[config.mk]
export PLATFORM = asap7
export DESIGN_NAME = lcd_sequencer_flat
export DESIGN_NICKNAME = d
export VERILOG_FILES = /design/src/rtl/lcd_seq_pkg.sv /design/src/rtl/lcd_sequencer_if.sv /design/src/rtl/lcd_seq_timer.sv /design/src/rtl/lcd_sequencer.sv /design/src/flat_wrapper.sv
export SDC_FILE = /design/constraint.sdc
export NUM_CORES = 1
export LEC_CHECK = 0
export BUFFER_PORTS_ARGS = -buffer_cell BUFx2_ASAP7_75t_R
export CAP_MARGIN = 30
export CORE_ASPECT_RATIO = 2
export CORE_UTILIZATION = 35
export CORNER = TC
export CTS_CLUSTER_DIAMETER = 10
export DETAILED_ROUTE_END_ITERATION = 12
export PLACE_DENSITY = 0.66
export SLEW_MARGIN = 15
export SYNTH_ARGS = -nofsm -noshare
export SYNTH_HDL_FRONTEND = slang
export SYNTH_SLANG_ARGS = --single-unit
[constraint.sdc]
# times in ps, capacitances in fF
create_clock -name clk -period 535 [get_ports clk]
set_clock_uncertainty 5 [all_clocks]
set_input_delay 53.5 -clock clk [delete_from_list [all_inputs] [get_ports clk]]
set_output_delay 53.5 -clock clk [all_outputs]
set_load 0.5 [all_outputs]
[src/rtl/lcd_seq_pkg.sv]
// lcd_seq_pkg: shared types and helpers for the HD44780 write sequencer.
// Optional feature macro: LCD_SEQ_NIBBLE_EN (adds the NIBBLE_GAP state).
package lcd_seq_pkg;

   localparam logic [8:0] CMD_ADDR_DEFAULT  = 9'h09D;
   localparam logic [8:0] DAT_ADDR_DEFAULT  = 9'h09E;
   localparam logic [8:0] STAT_ADDR_DEFAULT = 9'h09F;

   typedef enum logic [2:0] {
      ST_IDLE,
      ST_SETUP,
      ST_PULSE,
      ST_HOLD,
      ST_WAIT
`ifdef LCD_SEQ_NIBBLE_EN
      , ST_NIBBLE_GAP
`endif
   } state_t;

   // Clear display (01) and return home (02/03) need the long execution wait.
   function automatic logic is_long_cmd(input logic rs, input logic [7:0] b);
      return !rs && (b == 8'h01 || b == 8'h02 || b == 8'h03);
   endfunction

endpackage

[src/rtl/lcd_sequencer_if.sv]
// lcd_sequencer_if: PIC16F external peripheral bus (write strobe + read mux).
interface lcd_sequencer_if;
   logic [8:0] addr;
   logic       wr_en;
   logic [7:0] data_in;
   logic [7:0] data_out;

   modport master (output addr, output wr_en, output data_in, input data_out);
   modport slave  (input addr, input wr_en, input data_in, output data_out);
endinterface

[src/rtl/lcd_seq_timer.sv]
// lcd_seq_timer: loadable down-counter. Loading N makes 'expired' rise in the
// N-th cycle after the load edge, so a phase loaded with N lasts exactly N cycles.
module lcd_seq_timer #(
   parameter int WIDTH = 8
) (
   input  logic             clk,
   input  logic             rst,
   input  logic             load,
   input  logic [WIDTH-1:0] load_val,
   output logic             expired
);

   logic [WIDTH-1:0] count_reg;

   // Count down to zero and park there until the next load.
   always_ff @(posedge clk) begin
      if (rst) begin
         count_reg <= '0;
      end else if (load) begin
         count_reg <= load_val - WIDTH'(1);
      end else if (count_reg != '0) begin
         count_reg <= count_reg - WIDTH'(1);
      end
   end

   assign expired = (count_reg == '0);

endmodule

[src/rtl/lcd_sequencer.sv]
// lcd_sequencer: memory-mapped HD44780 write sequencer. One bus write to the
// command or data register runs SETUP/PULSE/HOLD/WAIT and ends with done_strobe.
// Optional feature macro: LCD_SEQ_NIBBLE_EN (4-bit bus, two strobes per byte).
module lcd_sequencer
   import lcd_seq_pkg::*;
#(
   parameter logic [8:0] CMD_ADDR         = CMD_ADDR_DEFAULT,
   parameter logic [8:0] DAT_ADDR         = DAT_ADDR_DEFAULT,
   parameter logic [8:0] STAT_ADDR        = STAT_ADDR_DEFAULT,
   parameter int         SETUP_CYCLES     = 3,
   parameter int         PULSE_CYCLES     = 25,
   parameter int         HOLD_CYCLES      = 3,
   parameter int         EXEC_CYCLES      = 2000,
   parameter int         LONG_EXEC_CYCLES = 80000
) (
   input  logic             clk,
   input  logic             rst,
   lcd_sequencer_if.slave   bus,
   output logic             done_strobe,
   output logic [7:0]       lcd_data,
   output logic             lcd_rs,
   output logic             lcd_rw,
   output logic             lcd_e
);

   localparam int TW = $clog2(LONG_EXEC_CYCLES + 1);

   state_t        state_reg;
   logic [7:0]    byte_reg;
   logic [7:0]    lcd_data_reg;
   logic          lcd_rs_reg;
   logic          lcd_e_reg;
   logic          done_reg;
   logic          overrun_reg;
`ifdef LCD_SEQ_NIBBLE_EN
   logic          second_reg;
`endif

   logic          cmd_hit, dat_hit, stat_hit, busy, accept;
   logic          timer_load, timer_expired;
   logic [TW-1:0] timer_val;

   assign cmd_hit  = bus.wr_en && (bus.addr == CMD_ADDR);
   assign dat_hit  = bus.wr_en && (bus.addr == DAT_ADDR);
   assign stat_hit = bus.wr_en && (bus.addr == STAT_ADDR);
   assign busy     = (state_reg != ST_IDLE);
   assign accept   = !busy && (cmd_hit || dat_hit);

   lcd_seq_timer #(.WIDTH(TW)) u_timer (
      .clk      (clk),
      .rst      (rst),
      .load     (timer_load),
      .load_val (timer_val),
      .expired  (timer_expired)
   );

   // Reload the timer with the length of the phase being entered.
   always_comb begin
      timer_load = 1'b0;
      timer_val  = TW'(SETUP_CYCLES);
      case (state_reg)
         ST_IDLE: begin
            timer_load = accept;
            timer_val  = TW'(SETUP_CYCLES);
         end
         ST_SETUP: begin
            timer_load = timer_expired;
            timer_val  = TW'(PULSE_CYCLES);
         end
         ST_PULSE: begin
            timer_load = timer_expired;
            timer_val  = TW'(HOLD_CYCLES);
         end
         ST_HOLD: begin
            timer_load = timer_expired;
            timer_val  = is_long_cmd(lcd_rs_reg, byte_reg) ? TW'(LONG_EXEC_CYCLES)
                                                           : TW'(EXEC_CYCLES);
         end
`ifdef LCD_SEQ_NIBBLE_EN
         ST_NIBBLE_GAP: begin
            timer_load = timer_expired;
            timer_val  = TW'(SETUP_CYCLES);
         end
`endif
         default: begin
            timer_load = 1'b0;
         end
      endcase
   end

   // Transfer FSM with registered LCD pins, done strobe and sticky overrun.
   always_ff @(posedge clk) begin
      if (rst) begin
         state_reg    <= ST_IDLE;
         byte_reg     <= 8'h00;
         lcd_data_reg <= 8'h00;
         lcd_rs_reg   <= 1'b0;
         lcd_e_reg    <= 1'b0;
         done_reg     <= 1'b0;
         overrun_reg  <= 1'b0;
`ifdef LCD_SEQ_NIBBLE_EN
         second_reg   <= 1'b0;
`endif
      end else begin
         done_reg <= 1'b0;
         if (busy && (cmd_hit || dat_hit)) begin
            overrun_reg <= 1'b1;
         end else if (stat_hit) begin
            overrun_reg <= 1'b0;
         end
         case (state_reg)
            ST_IDLE: begin
               if (accept) begin
                  byte_reg   <= bus.data_in;
                  lcd_rs_reg <= dat_hit;
`ifdef LCD_SEQ_NIBBLE_EN
                  lcd_data_reg <= {bus.data_in[7:4], 4'h0};
                  second_reg   <= 1'b0;
`else
                  lcd_data_reg <= bus.data_in;
`endif
                  state_reg  <= ST_SETUP;
               end
            end
            ST_SETUP: begin
               if (timer_expired) begin
                  lcd_e_reg <= 1'b1;
                  state_reg <= ST_PULSE;
               end
            end
            ST_PULSE: begin
               if (timer_expired) begin
                  lcd_e_reg <= 1'b0;
`ifdef LCD_SEQ_NIBBLE_EN
                  state_reg <= second_reg ? ST_HOLD : ST_NIBBLE_GAP;
`else
                  state_reg <= ST_HOLD;
`endif
               end
            end
            ST_HOLD: begin
               if (timer_expired) begin
                  state_reg <= ST_WAIT;
               end
            end
`ifdef LCD_SEQ_NIBBLE_EN
            ST_NIBBLE_GAP: begin
               if (timer_expired) begin
                  second_reg   <= 1'b1;
                  lcd_data_reg <= {byte_reg[3:0], 4'h0};
                  state_reg    <= ST_SETUP;
               end
            end
`endif
            ST_WAIT: begin
               if (timer_expired) begin
                  done_reg  <= 1'b1;
                  state_reg <= ST_IDLE;
               end
            end
            default: begin
               state_reg <= ST_IDLE;
            end
         endcase
      end
   end

   // Read mux: last accepted byte on CMD/DAT, {overrun, busy} on STAT.
   always_comb begin
      bus.data_out = 8'h00;
      if (bus.addr == CMD_ADDR || bus.addr == DAT_ADDR) begin
         bus.data_out = byte_reg;
      end else if (bus.addr == STAT_ADDR) begin
         bus.data_out = {6'b0, overrun_reg, busy};
      end
   end

   assign done_strobe = done_reg;
   assign lcd_data    = lcd_data_reg;
   assign lcd_rs      = lcd_rs_reg;
   assign lcd_e       = lcd_e_reg;
   assign lcd_rw      = 1'b0;

endmodule

[src/flat_wrapper.sv]
// flat-port wrapper written by rule: the top's interface ports become plain ports
module lcd_sequencer_flat import lcd_seq_pkg::*;
#(
   parameter logic [8:0] CMD_ADDR         = CMD_ADDR_DEFAULT,
   parameter logic [8:0] DAT_ADDR         = DAT_ADDR_DEFAULT,
   parameter logic [8:0] STAT_ADDR        = STAT_ADDR_DEFAULT,
   parameter int         SETUP_CYCLES     = 3,
   parameter int         PULSE_CYCLES     = 25,
   parameter int         HOLD_CYCLES      = 3,
   parameter int         EXEC_CYCLES      = 2000,
   parameter int         LONG_EXEC_CYCLES = 80000
)
  (clk, rst, done_strobe, lcd_data, lcd_rs, lcd_rw, lcd_e, bus_addr, bus_wr_en, bus_data_in, bus_data_out);
  lcd_sequencer_if bus_i ();
  input  logic clk;
  input  logic rst;
  output logic done_strobe;
  output logic [7:0] lcd_data;
  output logic lcd_rs;
  output logic lcd_rw;
  output logic lcd_e;
  input wire logic [$bits(bus_i.addr)-1:0] bus_addr;
  input wire logic [$bits(bus_i.wr_en)-1:0] bus_wr_en;
  input wire logic [$bits(bus_i.data_in)-1:0] bus_data_in;
  output wire logic [$bits(bus_i.data_out)-1:0] bus_data_out;
  assign bus_i.addr = bus_addr;
  assign bus_i.wr_en = bus_wr_en;
  assign bus_i.data_in = bus_data_in;
  assign bus_data_out = bus_i.data_out;
  lcd_sequencer #(.CMD_ADDR(CMD_ADDR), .DAT_ADDR(DAT_ADDR), .STAT_ADDR(STAT_ADDR), .SETUP_CYCLES(SETUP_CYCLES), .PULSE_CYCLES(PULSE_CYCLES), .HOLD_CYCLES(HOLD_CYCLES), .EXEC_CYCLES(EXEC_CYCLES), .LONG_EXEC_CYCLES(LONG_EXEC_CYCLES)) u_core (.clk(clk), .rst(rst), .bus(bus_i), .done_strobe(done_strobe), .lcd_data(lcd_data), .lcd_rs(lcd_rs), .lcd_rw(lcd_rw), .lcd_e(lcd_e));
endmodule
[asap7_excerpts/config.mk]
# Some lines of asap7/config.mk
# A value set with ?= is a default, which the design's own settings replace.
export DONT_USE_CELLS          = *x1p*_ASAP7* *xp*_ASAP7*
export DONT_USE_CELLS          += SDF* ICG*
export IO_PLACER_H             ?= M4
export IO_PLACER_V             ?= M5
export PLACE_DENSITY ?= 0.60
export MIN_ROUTING_LAYER       ?= M2
export MIN_CLK_ROUTING_LAYER   ?= M4
export MAX_ROUTING_LAYER       ?= M7
[asap7_excerpts/tech.lef]
# Some lines of asap7/lef/asap7_tech_1x_201209.lef
LAYER M2
  TYPE ROUTING ;
  DIRECTION HORIZONTAL ;
  WIDTH 0.018 ;
  PITCH 0.045 0.036 ;
END M2
LAYER M3
  TYPE ROUTING ;
  DIRECTION VERTICAL ;
  PITCH 0.036 ;
  WIDTH 0.018 ;
END M3
LAYER M4
  TYPE ROUTING ;
  DIRECTION HORIZONTAL ;
  PITCH 0.048 ;
  WIDTH 0.024 ;
END M4
LAYER M5
  TYPE ROUTING ;
  DIRECTION VERTICAL ;
  PITCH 0.048 ;
  WIDTH 0.024 ;
END M5
LAYER M6
  TYPE ROUTING ;
  DIRECTION HORIZONTAL ;
  PITCH 0.064 ;
  WIDTH 0.032 ;
END M6
LAYER M7
  TYPE ROUTING ;
  DIRECTION VERTICAL ;
  PITCH 0.064 ;
  WIDTH 0.032 ;
  TYPE ROUTING ;
  DIRECTION VERTICAL ;
END M7
# Some lines of asap7/lef/asap7sc7p5t_28_R_1x_220121a.lef
SITE asap7sc7p5t
  CLASS CORE ;
  SIZE 0.054 BY 0.270 ;
END asap7sc7p5t
[asap7_excerpts/setRC.tcl]
# Some lines of asap7/setRC.tcl
# Resistance in kohm and capacitance in fF, per um of wire. Final timing uses extracted values instead.
set_layer_rc -layer M2 -resistance 4.62311E-02 -capacitance 1.84542E-01
set_layer_rc -layer M3 -resistance 3.63251E-02 -capacitance 1.53955E-01
set_layer_rc -layer M4 -resistance 2.03083E-02 -capacitance 1.89434E-01
set_layer_rc -layer M5 -resistance 1.93005E-02 -capacitance 1.71593E-01
set_layer_rc -layer M6 -resistance 1.18619E-02 -capacitance 1.76146E-01
set_layer_rc -layer M7 -resistance 1.25311E-02 -capacitance 1.47030E-01
set_wire_rc -signal -resistance 3.23151E-02 -capacitance 1.73323E-01
set_wire_rc -clock -resistance 5.13971E-02 -capacitance 1.44549E-01
[asap7_excerpts/cells.lib]
/* Parts of the Liberty data used for synthesis and timing (excerpt, values as in the source).
   Cells: for some kinds of gate, the type with the most total area after synthesis (run 1). Some
   cells of the worst setup path after synthesis (run 1) are included. Delay tables are given for
   some arcs of that path, cut to the rows and columns near its slews and loads. The other tables
   are samples, cut to their first index points. All files have the units and conditions of the
   first. Other cells, attributes and tables are omitted. */
/* asap7/lib/NLDM/asap7sc7p5t_INVBUF_RVT_TT_nldm_220122.lib.gz */
library (asap7sc7p5t_INVBUF_RVT_TT_nldm_211120) {
  delay_model : table_lookup;
  capacitive_load_unit (1,ff);
  leakage_power_unit : "1pW";
  time_unit : "1ps";
  voltage_unit : "1V";
  nom_temperature : 25;
  nom_voltage : 0.7;
  operating_conditions (PVT_0P7V_25C) {
    process : 1;
    temperature : 25;
    voltage : 0.7;
  }
  lu_table_template (delay_template_7x7_x1) {
    variable_1 : input_net_transition;
    variable_2 : total_output_net_capacitance;
  }
  cell (BUFx6f_ASAP7_75t_R) {
    area : 0.1458;
    pin (Y) {
      direction : output;
      function : "A";
      timing () {
        related_pin : "A";
        timing_sense : positive_unate;
        timing_type : combinational;
        cell_rise (delay_template_7x7_x1) {
          index_1 ("20, 40");
          index_2 ("2.88, 5.76, 11.52, 23.04");
          values ( \
            "19.7255, 22.1322, 26.3731, 34.3126", \
            "24.7103, 27.1907, 31.4782, 39.4574" \
          );
        }
      }
    }
    pin (A) {
      direction : input;
      capacitance : 1.20287;
      rise_capacitance : 1.20169;
      fall_capacitance : 1.20287;
    }
  }
  cell (INVx1_ASAP7_75t_R) {
    area : 0.04374;
    leakage_power () {
      value : 51.1588;
    }
    pin (Y) {
      direction : output;
      function : "!A";
    }
    pin (A) {
      direction : input;
      capacitance : 0.619928;
      rise_capacitance : 0.619928;
      fall_capacitance : 0.619647;
    }
  }
}
/* asap7/lib/NLDM/asap7sc7p5t_OA_RVT_TT_nldm_211120.lib.gz */
library (asap7sc7p5t_OA_RVT_TT_nldm_211120) {
  lu_table_template (delay_template_7x7_x1) {
    variable_1 : input_net_transition;
    variable_2 : total_output_net_capacitance;
  }
  power_lut_template (power_template_7x7_x1) {
    variable_1 : input_transition_time;
    variable_2 : total_output_net_capacitance;
  }
  cell (OA21x2_ASAP7_75t_R) {
    area : 0.10206;
    leakage_power () {
      value : 177.822;
    }
    pin (Y) {
      direction : output;
      function : "(A1 * B) + (A2 * B)";
      timing () {
        related_pin : "A1";
        timing_sense : positive_unate;
        timing_type : combinational;
        cell_rise (delay_template_7x7_x1) {
          index_1 ("10, 20, 40");
          index_2 ("1.44, 2.88");
          values ( \
            "22.5516, 26.2269", \
            "25.8528, 29.4723", \
            "31.4207, 35.1185" \
          );
        }
      }
      internal_power () {
        related_pin : "B";
        when : "(!A1 * A2)";
        rise_power (power_template_7x7_x1) {
          index_1 ("5, 10, 20");
          index_2 ("1.44, 2.88, 5.76");
          values ( \
            "0.171632, 0.179926, 0.188341", \
            "0.167973, 0.176017, 0.184647", \
            "0.163838, 0.167562, 0.176935" \
          );
        }
      }
    }
    pin (A1) {
      direction : input;
      capacitance : 0.554684;
      rise_capacitance : 0.547145;
      fall_capacitance : 0.554684;
    }
    pin (A2) {
      direction : input;
      capacitance : 0.584891;
      rise_capacitance : 0.583924;
      fall_capacitance : 0.584891;
    }
    pin (B) {
      direction : input;
      capacitance : 0.572654;
      rise_capacitance : 0.572654;
      fall_capacitance : 0.565111;
    }
  }
}
/* asap7/lib/NLDM/asap7sc7p5t_SEQ_RVT_TT_nldm_220123.lib */
library (asap7sc7p5t_SEQ_RVT_TT_nldm_220123) {
  lu_table_template (delay_template_7x7) {
    variable_1 : input_net_transition;
    variable_2 : total_output_net_capacitance;
  }
  power_lut_template (passive_power_template_7x1) {
    variable_1 : input_transition_time;
  }
  cell (DFFHQNx1_ASAP7_75t_R) {
    area : 0.2916;
    leakage_power () {
      value : 229.737;
    }
    pin (QN) {
      direction : output;
      function : "IQN";
      timing () {
        related_pin : "CLK";
        timing_sense : non_unate;
        timing_type : rising_edge;
        cell_rise (delay_template_7x7) {
          index_1 ("5, 10, 20");
          index_2 ("2.88, 5.76");
          values ( \
            "59.6949, 73.0025", \
            "61.4278, 74.7336", \
            "64.6866, 77.9935" \
          );
        }
      }
    }
    pin (CLK) {
      direction : input;
      capacitance : 0.474736;
      rise_capacitance : 0.474467;
      fall_capacitance : 0.474736;
      internal_power () {
        when : "(!D * !QN)";
        fall_power (passive_power_template_7x1) {
          index_1 ("5, 10");
          values ( \
            "0.573837, 0.570405" \
          );
        }
      }
    }
    pin (D) {
      direction : input;
      capacitance : 0.558822;
      rise_capacitance : 0.558822;
      fall_capacitance : 0.555706;
    }
    ff (IQN,IQNN) {
      clocked_on : "CLK";
      next_state : "!D";
    }
  }
}
/* asap7/lib/NLDM/asap7sc7p5t_SIMPLE_RVT_TT_nldm_211120.lib.gz */
library (asap7sc7p5t_SIMPLE_RVT_TT_nldm_211120) {
  lu_table_template (delay_template_7x7_x1) {
    variable_1 : input_net_transition;
    variable_2 : total_output_net_capacitance;
  }
  cell (AND4x1_ASAP7_75t_R) {
    area : 0.10206;
    pin (Y) {
      direction : output;
      function : "(A * B * C * D)";
      timing () {
        related_pin : "A";
        timing_sense : positive_unate;
        timing_type : combinational;
        cell_rise (delay_template_7x7_x1) {
          index_1 ("20, 40, 80");
          index_2 ("1.44, 2.88, 5.76");
          values ( \
            "34.3027, 41.2806, 53.5437", \
            "39.5415, 46.5247, 58.8428", \
            "46.7576, 53.8977, 66.5194" \
          );
        }
      }
    }
    pin (A) {
      direction : input;
      capacitance : 0.59462;
      rise_capacitance : 0.593463;
      fall_capacitance : 0.59462;
    }
    pin (B) {
      direction : input;
      capacitance : 0.552521;
      rise_capacitance : 0.552521;
      fall_capacitance : 0.541169;
    }
    pin (C) {
      direction : input;
      capacitance : 0.549304;
      rise_capacitance : 0.549304;
      fall_capacitance : 0.53609;
    }
    pin (D) {
      direction : input;
      capacitance : 0.567779;
      rise_capacitance : 0.567779;
      fall_capacitance : 0.554802;
    }
  }
  cell (NAND2x1_ASAP7_75t_R) {
    area : 0.08748;
    leakage_power () {
      value : 91.2355;
    }
    pin (Y) {
      direction : output;
      function : "(!A) + (!B)";
    }
    pin (A) {
      direction : input;
      capacitance : 0.990183;
      rise_capacitance : 0.990183;
      fall_capacitance : 0.953971;
    }
    pin (B) {
      direction : input;
      capacitance : 0.990331;
      rise_capacitance : 0.988843;
      fall_capacitance : 0.990331;
    }
  }
  cell (NAND2x2_ASAP7_75t_R) {
    area : 0.1458;
    pin (Y) {
      direction : output;
      function : "(!A) + (!B)";
      timing () {
        related_pin : "B";
        timing_sense : negative_unate;
        timing_type : combinational;
        cell_rise (delay_template_7x7_x1) {
          index_1 ("20, 40");
          index_2 ("2.88, 5.76, 11.52");
          values ( \
            "16.9193, 22.8014, 34.3481", \
            "22.6464, 30.0821, 42.0118" \
          );
        }
      }
    }
    pin (A) {
      direction : input;
      capacitance : 1.92205;
      rise_capacitance : 1.92205;
      fall_capacitance : 1.84754;
    }
    pin (B) {
      direction : input;
      capacitance : 2.03952;
      rise_capacitance : 2.03814;
      fall_capacitance : 2.03952;
    }
  }
}
=== Cells and area after synthesis (run 1), for the excerpt's cell types ===
{| class="wikitable"
|+ Cells by type
! cell type !! number !! total area (um2)
|-
| DFFHQNx1 || 32 || 9.331
|-
| OA21x2 || 22 || 2.245
|-
| NAND2x1 || 16 || 1.400
|-
| INVx1 || 31 || 1.356
|-
| AND4x1 || 13 || 1.327
|-
| BUFx6f || 2 || 0.292
|-
| NAND2x2 || 1 || 0.146
|-
| other types (27) || 119 || 12.393
|-
| total || 236 || 28.489
|}

=== Slew, load and delay along the worst setup path after synthesis (run 1) ===
No wires, ideal clock.

* Kind: register to register
* Clock arrival at the launching flip-flop: 0.0 ps

{| class="wikitable"
|+ Arcs
! cell type !! timing arc !! edge in and out !! input transition (ps) !! load capacitance (fF) !! arc delay (ps)
|-
| DFFHQNx1 || CLK to QN || rise to rise || 0.0 || 4.25 || 64.3
|-
| AND5x1 || E to Y || rise to rise || 48.4 || 2.73 || 54.2
|-
| AND4x1 || A to Y || rise to rise || 33.9 || 3.40 || 47.1
|-
| NAND3x1 || C to Y || rise to fall || 37.5 || 3.57 || 23.1
|-
| NAND2x2 || B to Y || fall to rise || 30.5 || 5.69 || 26.5
|-
| OA21x2 || A2 to Y || rise to rise || 35.3 || 1.53 || 29.4
|-
| AND4x1 || D to Y || rise to rise || 13.1 || 1.73 || 36.5
|-
| BUFx6f || A to Y || rise to rise || 23.8 || 8.09 || 24.8
|-
| AND3x4 || A to Y || rise to rise || 16.4 || 3.52 || 29.6
|-
| AND4x1 || D to Y || rise to rise || 16.0 || 0.55 || 30.4
|-
| OA21x2 || A1 to Y || rise to rise || 13.6 || 0.56 || 21.5
|}

* Arrival time: 387.5 ps
* Required time: 512.2 ps
* Slack: 124.8 ps

==> impl_metrics.csv, run 1 <==
group,metric,value,unit
outcome,status,"complete, no violations",
clocking,postCtsSetupRepairBufs,0,
detailed_routing,avgViaCountPerCell,5.89,
power,power_frac_seq,36.6,%
power,power_density,7920,nW/µm²
detailed_routing,post-route-drc-count,0,
floorplanning,coreArea,78.5,µm²
sta,worst_slack,69.5,ps
floorplanning,die-area,124,µm²
worst_setup_path,startpoint_type,"flip-flop",
global_routing,grt_use_total,6.68,%
logic_synthesis,synth_cells,236,
finish,finalNetCount,295,
detailed_routing,wl_m4,35,µm
detailed_routing,vias,2163,
finish,drive_above_1_share,38.5,%
logic_synthesis,synth_fp_nets,256,
detailed_routing,drt_iter0_markers,43,
worst_setup_path,cp.required,573,ps
power,combPwrFrac,44.9,%
floorplanning,die_x,8.38,µm
sta,maxClockFrequency,2.15,GHz
sta,finalCriticalPeriod,466,ps
clocking,cts_resized,0,
place,place_ws,70.0,ps
sta,grt_setup_unrepaired,"no",
place,globalplace.congestion,0.542,
sta,period_share,87.0,%
clocking,cts_root_buf,"BUFx4",
global_routing,grt_pass1_vias,2227,
clocking,cts_tree,"done",
logic_synthesis,yosysTopAreaCell,"DFFHQNx1",
flow_run,drv_cap,0,
detailed_routing,avgRoutedWirePerCell,1.71,µm
worst_setup_path,end_kind,"flip-flop",
worst_setup_path,crit_fanout,11,
logic_synthesis,ys_warn_count,1,
global_routing,gr-total-overflow,0,
finish,area_growth,20.0,%
logic_synthesis,synth_area_per_cell,0.121,µm²
power,p_leak,0.0313,µW
detailed_routing,drt_wl_total,626,µm
clocking,clk_pin_slew_worst_paths,20,ps
min_path,hp-class,"primary input to flip-flop",
sta,setup_tns,0,ps
finish,final_util,43.6,%
power,power.internal,177,µW
detailed_routing,ant_nets,0,
place,io_buffers,38,
floorplanning,start_util,36.3,%
floorplanning,die_y,14.8,µm
clocking,clk_latency,54,ps
clocking,hold_buffers,0,
sta,worstMarginPinSlew,108,ps
finish,largest_reg_flops,17,
floorplanning,io_pins,40,
detailed_routing,drtPass1Iterations,4,
place,dp_hpwl,515,µm
logic_synthesis,synth-seq-area-share,32.8,%
finish,diodes,0,
logic_synthesis,netlist.area_leader.share,32.8,%
clocking,cts_made_buffers,5,
power,power_frac_clock,18.5,%
worst_setup_path,r2r_slack,69,ps
logic_synthesis,ys_ff_latch,32,
floorplanning,rows,46,
sta,relSlewSlack,66.4,%
power,ir_worst_vdd,0.00166,V
worst_setup_path,critPathKind,"flip-flop to flip-flop",
logic_synthesis,synth_area,28.5,µm²
worst_setup_path,crit_arrival,504,ps
detailed_routing,m2_length,180,µm
sta,finalMaxSlewViolations,0,
logic_synthesis,netlist_top_cells_area,"DFFHQNx1, OA21x2, NAND2x1",
detailed_routing,route.m3.wl,379,µm
global_routing,grt_pass1_wl,1020,µm
global_routing,grt_max_degree,24,
sta,holdWs,11.9,ps
logic_synthesis,ys_types,34,
clocking,cts_max_path_buffers,2,
sta,setup_viol,0,
clocking,h-tree-depth,2,
sta,hold_violations,0,
clocking,clkSinkCount,32,
power,netSwitchingPower,94.3,µW
power,sw_frac_of_total,34.8,%
[cells in the mapped netlist]
cell type / instances
AND2x2: 10
AND3x1: 13
AND3x2: 1
AND3x4: 1
AND4x1: 13
AND4x2: 1
AND5x1: 4
AO21x1: 13
AO221x1: 1
AOI211x1: 2
AOI21x1: 8
AOI22x1: 1
BUFx2: 7
BUFx6f: 2
DFFHQNx1: 32
INVx1: 31
INVx2: 1
NAND2x1: 16
NAND2x2: 1
NAND3x1: 3
NOR2x1: 13
NOR3x1: 1
OA211x2: 12
OA21x2: 22
OAI21x1: 4
OAI22x1: 1
OR2x2: 3
OR3x1: 8
OR4x1: 3
OR5x2: 1
TIELOx1: 1
XNOR2x1: 1
XNOR2x2: 4
XOR2x2: 1
[cell families after synthesis]
family	count (synthesis)	share of synthesized area [%]
AOI/OAI and AO/OA	64	24.5
other	1	0.154
DFF	32	32.8
buffers and inverters	41	7.78
xor gates and xnor gates	6	3.43
and+or+nand+nor	92	31.4
[metal layers]
layer	share of wire [%]	track usage (%)	vias up
M1	-	-	898
M2	29	9.82	1149
M3	61	16.7	89
M4	5.6	2.24	27
M5	4.8	3.15	0
M6	0	0	0
M7	0	0	-
[worst max-delay path: stages, from the launching register on]
cell and delay, ps:
DFFHQNx1 73, AND5x1 48, AND4x1 32, AND3x1 34
OAI21x1 29, AND4x2 53, AND4x1 77, AND3x4 47
AND4x1 31, OA21x2 22
[cells in the final DEF (no fill, tap or decap)]
cell type  synthesis  final
AND3x1            13     13
OAI21x1            4      4
BUFx4              0      5
INVx2              1      1
DFFHQNx1          32     32
BUFx10             0      1
AOI211x1           2      2
OR3x1              8      8
BUFx3              0      3
AND5x1             4      4
AO221x1            1      1
AO21x1            13     13
AND4x1            13     13
NOR2x1            13     13
BUFx2              7     39
AND3x4             1      1
XOR2x2             1      1
NAND2x2            1      1
OAI22x1            1      1
TIELOx1            1      1
NAND3x1            3      3
AOI21x1            8      8
OA211x2           12     12
AND4x2             1      1
INVx1             31     31
OR2x2              3      3
AND3x2             1      1
OR5x2              1      1
OR4x1              3      3
NAND2x1           16     16
AND2x2            10     10
OA21x2            22     22
NOR3x1             1      1
XNOR2x2            4      4
AOI22x1            1      1
XNOR2x1            1      1
[metrics by stage]
stage / instances / cell area, µm² / total power (µW)
after detailed placement: 360 / 33.4 / 223
after global routing: 367 / 34.2 / 280
after CTS: 367 / 34.2 / 271
after floorplan: 236 / 28.5 / 212
after global placement: 360 / 33.4 / 224
final: 367 / 34.2 / 271
[path summary, 6_finish.rpt]
| path | from | to | cells past startpoint |
|---|---|---|---|
| min reg2reg | u_core.u_timer.count_reg[0] | u_core.u_timer.count_reg[0] | 1 |
| max | u_core.u_timer.count_reg[5] | u_core.u_timer.count_reg[15] | 9 |
| min | rst | u_core.u_timer.count_reg[14] | 2 |
| max reg2reg | u_core.u_timer.count_reg[5] | u_core.u_timer.count_reg[15] | 9 |
[cell type report]
| class | instances | area [µm²] |
|---|---|---|
| Sequential cell | 32 | 9.33 |
| Timing Repair Buffer | 41 | 3.03 |
| Tap cell | 92 | 2.68 |
| Clock buffer | 7 | 0.787 |
| Fill cell | 416 | 44.3 |
| Inverter | 32 | 1.41 |
| Tie cell | 1 | 0.0437 |
| Multi-Input combinational cell | 162 | 16.9 |
[power groups by stage]
stage | sequential, µW | combinational (µW) | clock [µW]
4_1_cts | 99.1 | 122 | 50.6
3_5_place_dp | 102 | 121 | 0
6_report | 99.0 | 122 | 50.1
2_1_floorplan | 100 | 112 | 0
5_1_grt | 99.7 | 127 | 53.0
3_3_place_gp | 102 | 121 | 0
Note: power is estimated with default switching activity, not from simulation.
==> run 2: changes to the inputs <==
- CTS_CLUSTER_SIZE: unset -> 20
- PLACE_DENSITY: 0.66 -> unset
- PLACE_DENSITY_LB_ADDON: unset -> 0.12
==> impl_metrics.csv, run 2 (synthesized netlist as in run 1, its figures left out) <==
group,metric,value,unit
sta,grt_setup_unrepaired,"no",
clocking,clk_latency,56,ps
sta,setup_viol,0,
clocking,cts_resized,0,
place,place_ws,67.9,ps
detailed_routing,post-route-drc-count,0,
worst_setup_path,crit_arrival,511,ps
worst_setup_path,crit_fanout,11,
finish,final_cell_mix,"BUFx2, DFFHQNx1, INVx1",
clocking,h-tree-depth,2,
detailed_routing,avgViaCountPerCell,5.74,
min_path,hold_start,"rst",
sta,hold_violations,0,
worst_setup_path,cpMostUsedCell,"AND4x1",
power,power.internal,186,µW
place,dp_hpwl,547,µm
sta,relSlewSlack,64.6,%
sta,finalCriticalPeriod,471,ps
power,power_density,8270,nW/µm²
floorplanning,die_y,14.8,µm
detailed_routing,wl_m4,29,µm
global_routing,grt_pass1_wl,1060,µm
clocking,clk_pin_slew_worst_paths,21,ps
clocking,cts_made_buffers,5,
power,power_frac_clock,21.6,%
clocking,cts_tree,"done",
power,p_leak,0.0317,µW
worst_setup_path,end_kind,"flip-flop",
place,globalplace.congestion,0.517,
finish,finalNetCount,295,
worst_setup_path,rr_startpoint,"u_core.u_timer.count_reg[5]",
power,sw_frac_of_total,34.7,%
power,netSwitchingPower,98.9,µW
worst_setup_path,cp.required,574,ps
detailed_routing,avgRoutedWirePerCell,1.84,µm
power,combPwrFrac,43.5,%
min_path,hp-class,"primary input to flip-flop",
worst_setup_path,startpoint,"u_core.u_timer.count_reg[5]",
floorplanning,die_x,8.38,µm
finish,area_growth,20.9,%
finish,drive_above_1_share,38.8,%
finish,nFillCells,448,
global_routing,grt_use_total,7.17,%
clocking,cts_max_path_buffers,2,
floorplanning,start_util,36.3,%
detailed_routing,ant_nets,0,
sta,period_share,88.1,%
finish,largest_reg_flops,17,
sta,setup_tns,0,ps
detailed_routing,vias,2112,
clocking,cts_root_buf,"BUFx4",
sta,maxClockFrequency,2.12,GHz
global_routing,grt_pass1_vias,2171,
detailed_routing,m2_length,207,µm
detailed_routing,highest_layer,"M5",
floorplanning,rows,46,
power,power_frac_seq,34.9,%
detailed_routing,route.m3.wl,412,µm
sta,worstMarginPinSlew,113,ps
worst_setup_path,cp.buffers_inverters,0,
detailed_routing,drt_wl_total,677,µm
place,io_buffers,38,
finish,final_common_cell,"BUFx2",
sta,finalMaxSlewViolations,0,
global_routing,grt_max_degree,20,
global_routing,gr-total-overflow,0,
sta,worst_slack,63.8,ps
floorplanning,io_pins,40,
worst_setup_path,cp_slowest_stage_delay,80,ps
power,ir_worst_vdd,0.00148,V
worst_setup_path,crit_path_cell_trace,"AND5x1, AND4x1, AND3x1, OAI21x1, AND4x2, AND4x1, AND3x4, AND4x1, OA21x2",
floorplanning,die-area,124,µm²
finish,diodes,0,
flow_run,drv_cap,0,
power,finalPower,285,µW
clocking,hold_buffers,0,
detailed_routing,drt_iter0_markers,27,
detailed_routing,drtPass1Iterations,2,
outcome,status,"complete, no violations",
floorplanning,coreArea,78.5,µm²
worst_setup_path,startpoint_type,"flip-flop",
clocking,postCtsSetupRepairBufs,0,
worst_setup_path,critPathKind,"flip-flop to flip-flop",
worst_setup_path,crit_family,"simple AND/OR/NAND/NOR gates",
clocking,clkSinkCount,32,
worst_setup_path,slowest_stage,"AND4x1",
## run 2: final timing paths
path / endpoint / slack, ps / depth (start not counted)
max: u_core.u_timer.count_reg[15] / 64 / 9
min: u_core.u_timer.count_reg[14] / 11 / 2
min reg2reg: u_core.lcd_e / 61 / 2
max reg2reg: u_core.u_timer.count_reg[15] / 64 / 9
## run 2: area by class of cell
cell class              instances  area, µm²  share of cell area [%]
inverters                      32       1.41                    4.11
flip-flops and latches         32       9.33                    27.1
tie cells                       1     0.0437                   0.127
multi-input cells             162       16.9                    49.1
well taps                      92       2.68                    7.79
clock buffers                   8       1.04                    3.01
repair buffers                 41       3.03                    8.81
## run 2: metal layers
layer / GRT usage, % / vias up
M3: 17.8 / 71
M5: 2.84 / 0
M2: 11.2 / 1119
M4: 2.27 / 24
M7: 0 / -
M1: - / 898
M6: 0 / 0
## run 2: worst register-to-register path, stage by stage, from the launching register on
cell and delay, ps:
DFFHQNx1 73, AND5x1 48, AND4x1 33, AND3x1 36, OAI21x1 29, AND4x2 53, AND4x1 81, AND3x4 50
AND4x1 32, OA21x2 22
## run 2: power by group through the flow
stage,logic (µW),registers [µW],clock network (µW)
final,124,99.4,61.4
after global routing,129,100,64.2
after CTS,123,99.4,62.4
after detailed placement,123,102,0
after global placement,123,103,0
after floorplan,112,100,0
## run 2: through the flow
step	cell area, µm²	utilization (%)	hold WS (ps)	std cells
6_report	34.4	43.9	10.8	368
5_1_grt	34.4	43.9	8.83	368
4_1_cts	34.4	43.9	9.69	368
3_5_place_dp	33.4	42.6	61.6	360
3_3_place_gp	33.4	42.6	61.2	360
2_1_floorplan	28.5	-	57.2	236
==> run 3: changes to the inputs <==
- CORE_MARGIN: unset -> 1
- CORE_UTILIZATION: 35 -> 29
==> impl_metrics.csv, run 3 (synthesized netlist as in run 1, its figures left out) <==
group,metric,value,unit
outcome,status,"complete, no violations",
global_routing,grt_use_total,6.21,%
finish,final_cell_mix,"BUFx2, DFFHQNx1, INVx1",
power,power_frac_clock,17.9,%
finish,drive_above_1_share,38.8,%
floorplanning,io_pins,40,
sta,maxClockFrequency,2.13,GHz
power,sw_frac_of_total,35.9,%
floorplanning,coreArea,95.9,µm²
global_routing,grt_pass1_vias,2168,
sta,grt_setup_unrepaired,"no",
detailed_routing,vias,2172,
detailed_routing,drt_iter0_markers,52,
place,io_buffers,38,
detailed_routing,drt_wl_total,685,µm
flow_run,drv_cap,0,
global_routing,gr-total-overflow,0,
finish,final_common_cell,"BUFx2",
power,finalPower,271,µW
finish,finalNetCount,295,
clocking,clk_pin_slew_worst_paths,21,ps
worst_setup_path,critPathKind,"flip-flop to flip-flop",
clocking,cts_made_buffers,5,
detailed_routing,route.m3.wl,419,µm
detailed_routing,avgRoutedWirePerCell,1.81,µm
clocking,clkSinkCount,32,
sta,worstMarginPinSlew,106,ps
worst_setup_path,cp.required,574,ps
detailed_routing,avgViaCountPerCell,5.75,
clocking,cts_tree,"done",
power,netSwitchingPower,97.3,µW
clocking,postCtsSetupRepairBufs,0,
finish,nFillCells,502,
place,dp_hpwl,563,µm
place,globalplace.congestion,0.509,
clocking,hold_buffers,0,
min_path,hp-class,"primary input to flip-flop",
clocking,cts_root_buf,"BUFx4",
power,combPwrFrac,45.5,%
worst_setup_path,r2r_slack,66,ps
clocking,cts_max_path_buffers,2,
global_routing,grt_max_degree,18,
detailed_routing,drtPass1Iterations,2,
global_routing,grt_pass1_wl,1090,µm
floorplanning,die_x,9.01,µm
sta,relSlewSlack,66.9,%
sta,setup_viol,0,
sta,hold_violations,0,
power,power_density,7870,nW/µm²
power,power_frac_seq,36.6,%
worst_setup_path,crit_arrival,508,ps
floorplanning,die-area,144,µm²
power,ir_worst_vdd,0.00169,V
floorplanning,rows,51,
sta,period_share,87.6,%
clocking,clk_latency,55,ps
detailed_routing,wl_m4,31,µm
worst_setup_path,end_kind,"flip-flop",
detailed_routing,post-route-drc-count,0,
floorplanning,start_util,29.7,%
finish,area_growth,21.0,%
detailed_routing,m2_length,200,µm
detailed_routing,ant_nets,0,
sta,finalCriticalPeriod,469,ps
power,power.internal,174,µW
clocking,h-tree-depth,2,
finish,largest_reg_flops,17,
finish,diodes,0,
sta,setup_tns,0,ps
clocking,cts_resized,0,
power,p_leak,0.0312,µW
worst_setup_path,startpoint_type,"flip-flop",
worst_setup_path,crit_fanout,11,
floorplanning,die_y,16.0,µm
sta,finalMaxSlewViolations,0,
## run 3: final cells by class
cell class | count | area, µm² | share of cell area, %
tie cells | 1 | 0.0437 | 0.127
flip-flops and latches | 32 | 9.33 | 27.1
multi-input cells | 162 | 16.9 | 49.0
clock buffers | 8 | 0.773 | 2.24
well taps | 102 | 2.97 | 8.63
repair buffers | 41 | 3.03 | 8.80
inverters | 32 | 1.41 | 4.10
## run 3: per-stage QoR
stage | setup slack [ps] | utilization (%) | std cells | hold WS, ps | area (µm²)
after floorplan | 125 | - | 236 | 57.2 | 28.5
after global placement | 73.2 | 35.1 | 370 | 61.1 | 33.7
after detailed placement | 67.8 | 35.1 | 370 | 61.5 | 33.7
after CTS | 70.4 | 35.9 | 378 | 9.99 | 34.5
after global routing | 56.3 | 35.9 | 378 | 9.72 | 34.5
final | 66.2 | 35.9 | 378 | 10.7 | 34.5
## run 3: final timing paths
kind,startpoint,endpoint,cells past startpoint
hold reg to reg,u_core.lcd_e,u_core.lcd_e,2
setup / recovery,u_core.u_timer.count_reg[5],u_core.u_timer.count_reg[15],9
hold / removal,rst,u_core.u_timer.count_reg[14],2
setup reg to reg,u_core.u_timer.count_reg[5],u_core.u_timer.count_reg[15],9
## run 3: worst max-delay path, cell delays in order, from the launching register on
cell and delay, ps:
DFFHQNx1 73, AND5x1 48, AND4x1 32, AND3x1 36
OAI21x1 30, AND4x2 53, AND4x1 77, AND3x4 47
AND4x1 31, OA21x2 22
## run 3: metal layers
| metal | part of all wire (%) | up-vias | global-route usage [%] |
|---|---|---|---|
| M2 | 29 | 1162 | 9.81 |
| M6 | 0 | 0 | 0 |
| M4 | 4.5 | 31 | 1.91 |
| M7 | 0 | - | 0 |
| M3 | 61 | 81 | 15.1 |
| M5 | 4.8 | 0 | 2.78 |
| M1 | - | 898 | - |
## run 3: power groups by stage
stage	registers, µW	clock network [µW]	logic (µW)
after global routing	99.8	52.0	129
after detailed placement	102	0	123
after global placement	102	0	124
after CTS	99.1	49.8	124
final	99.2	48.6	123
after floorplan	100	0	112
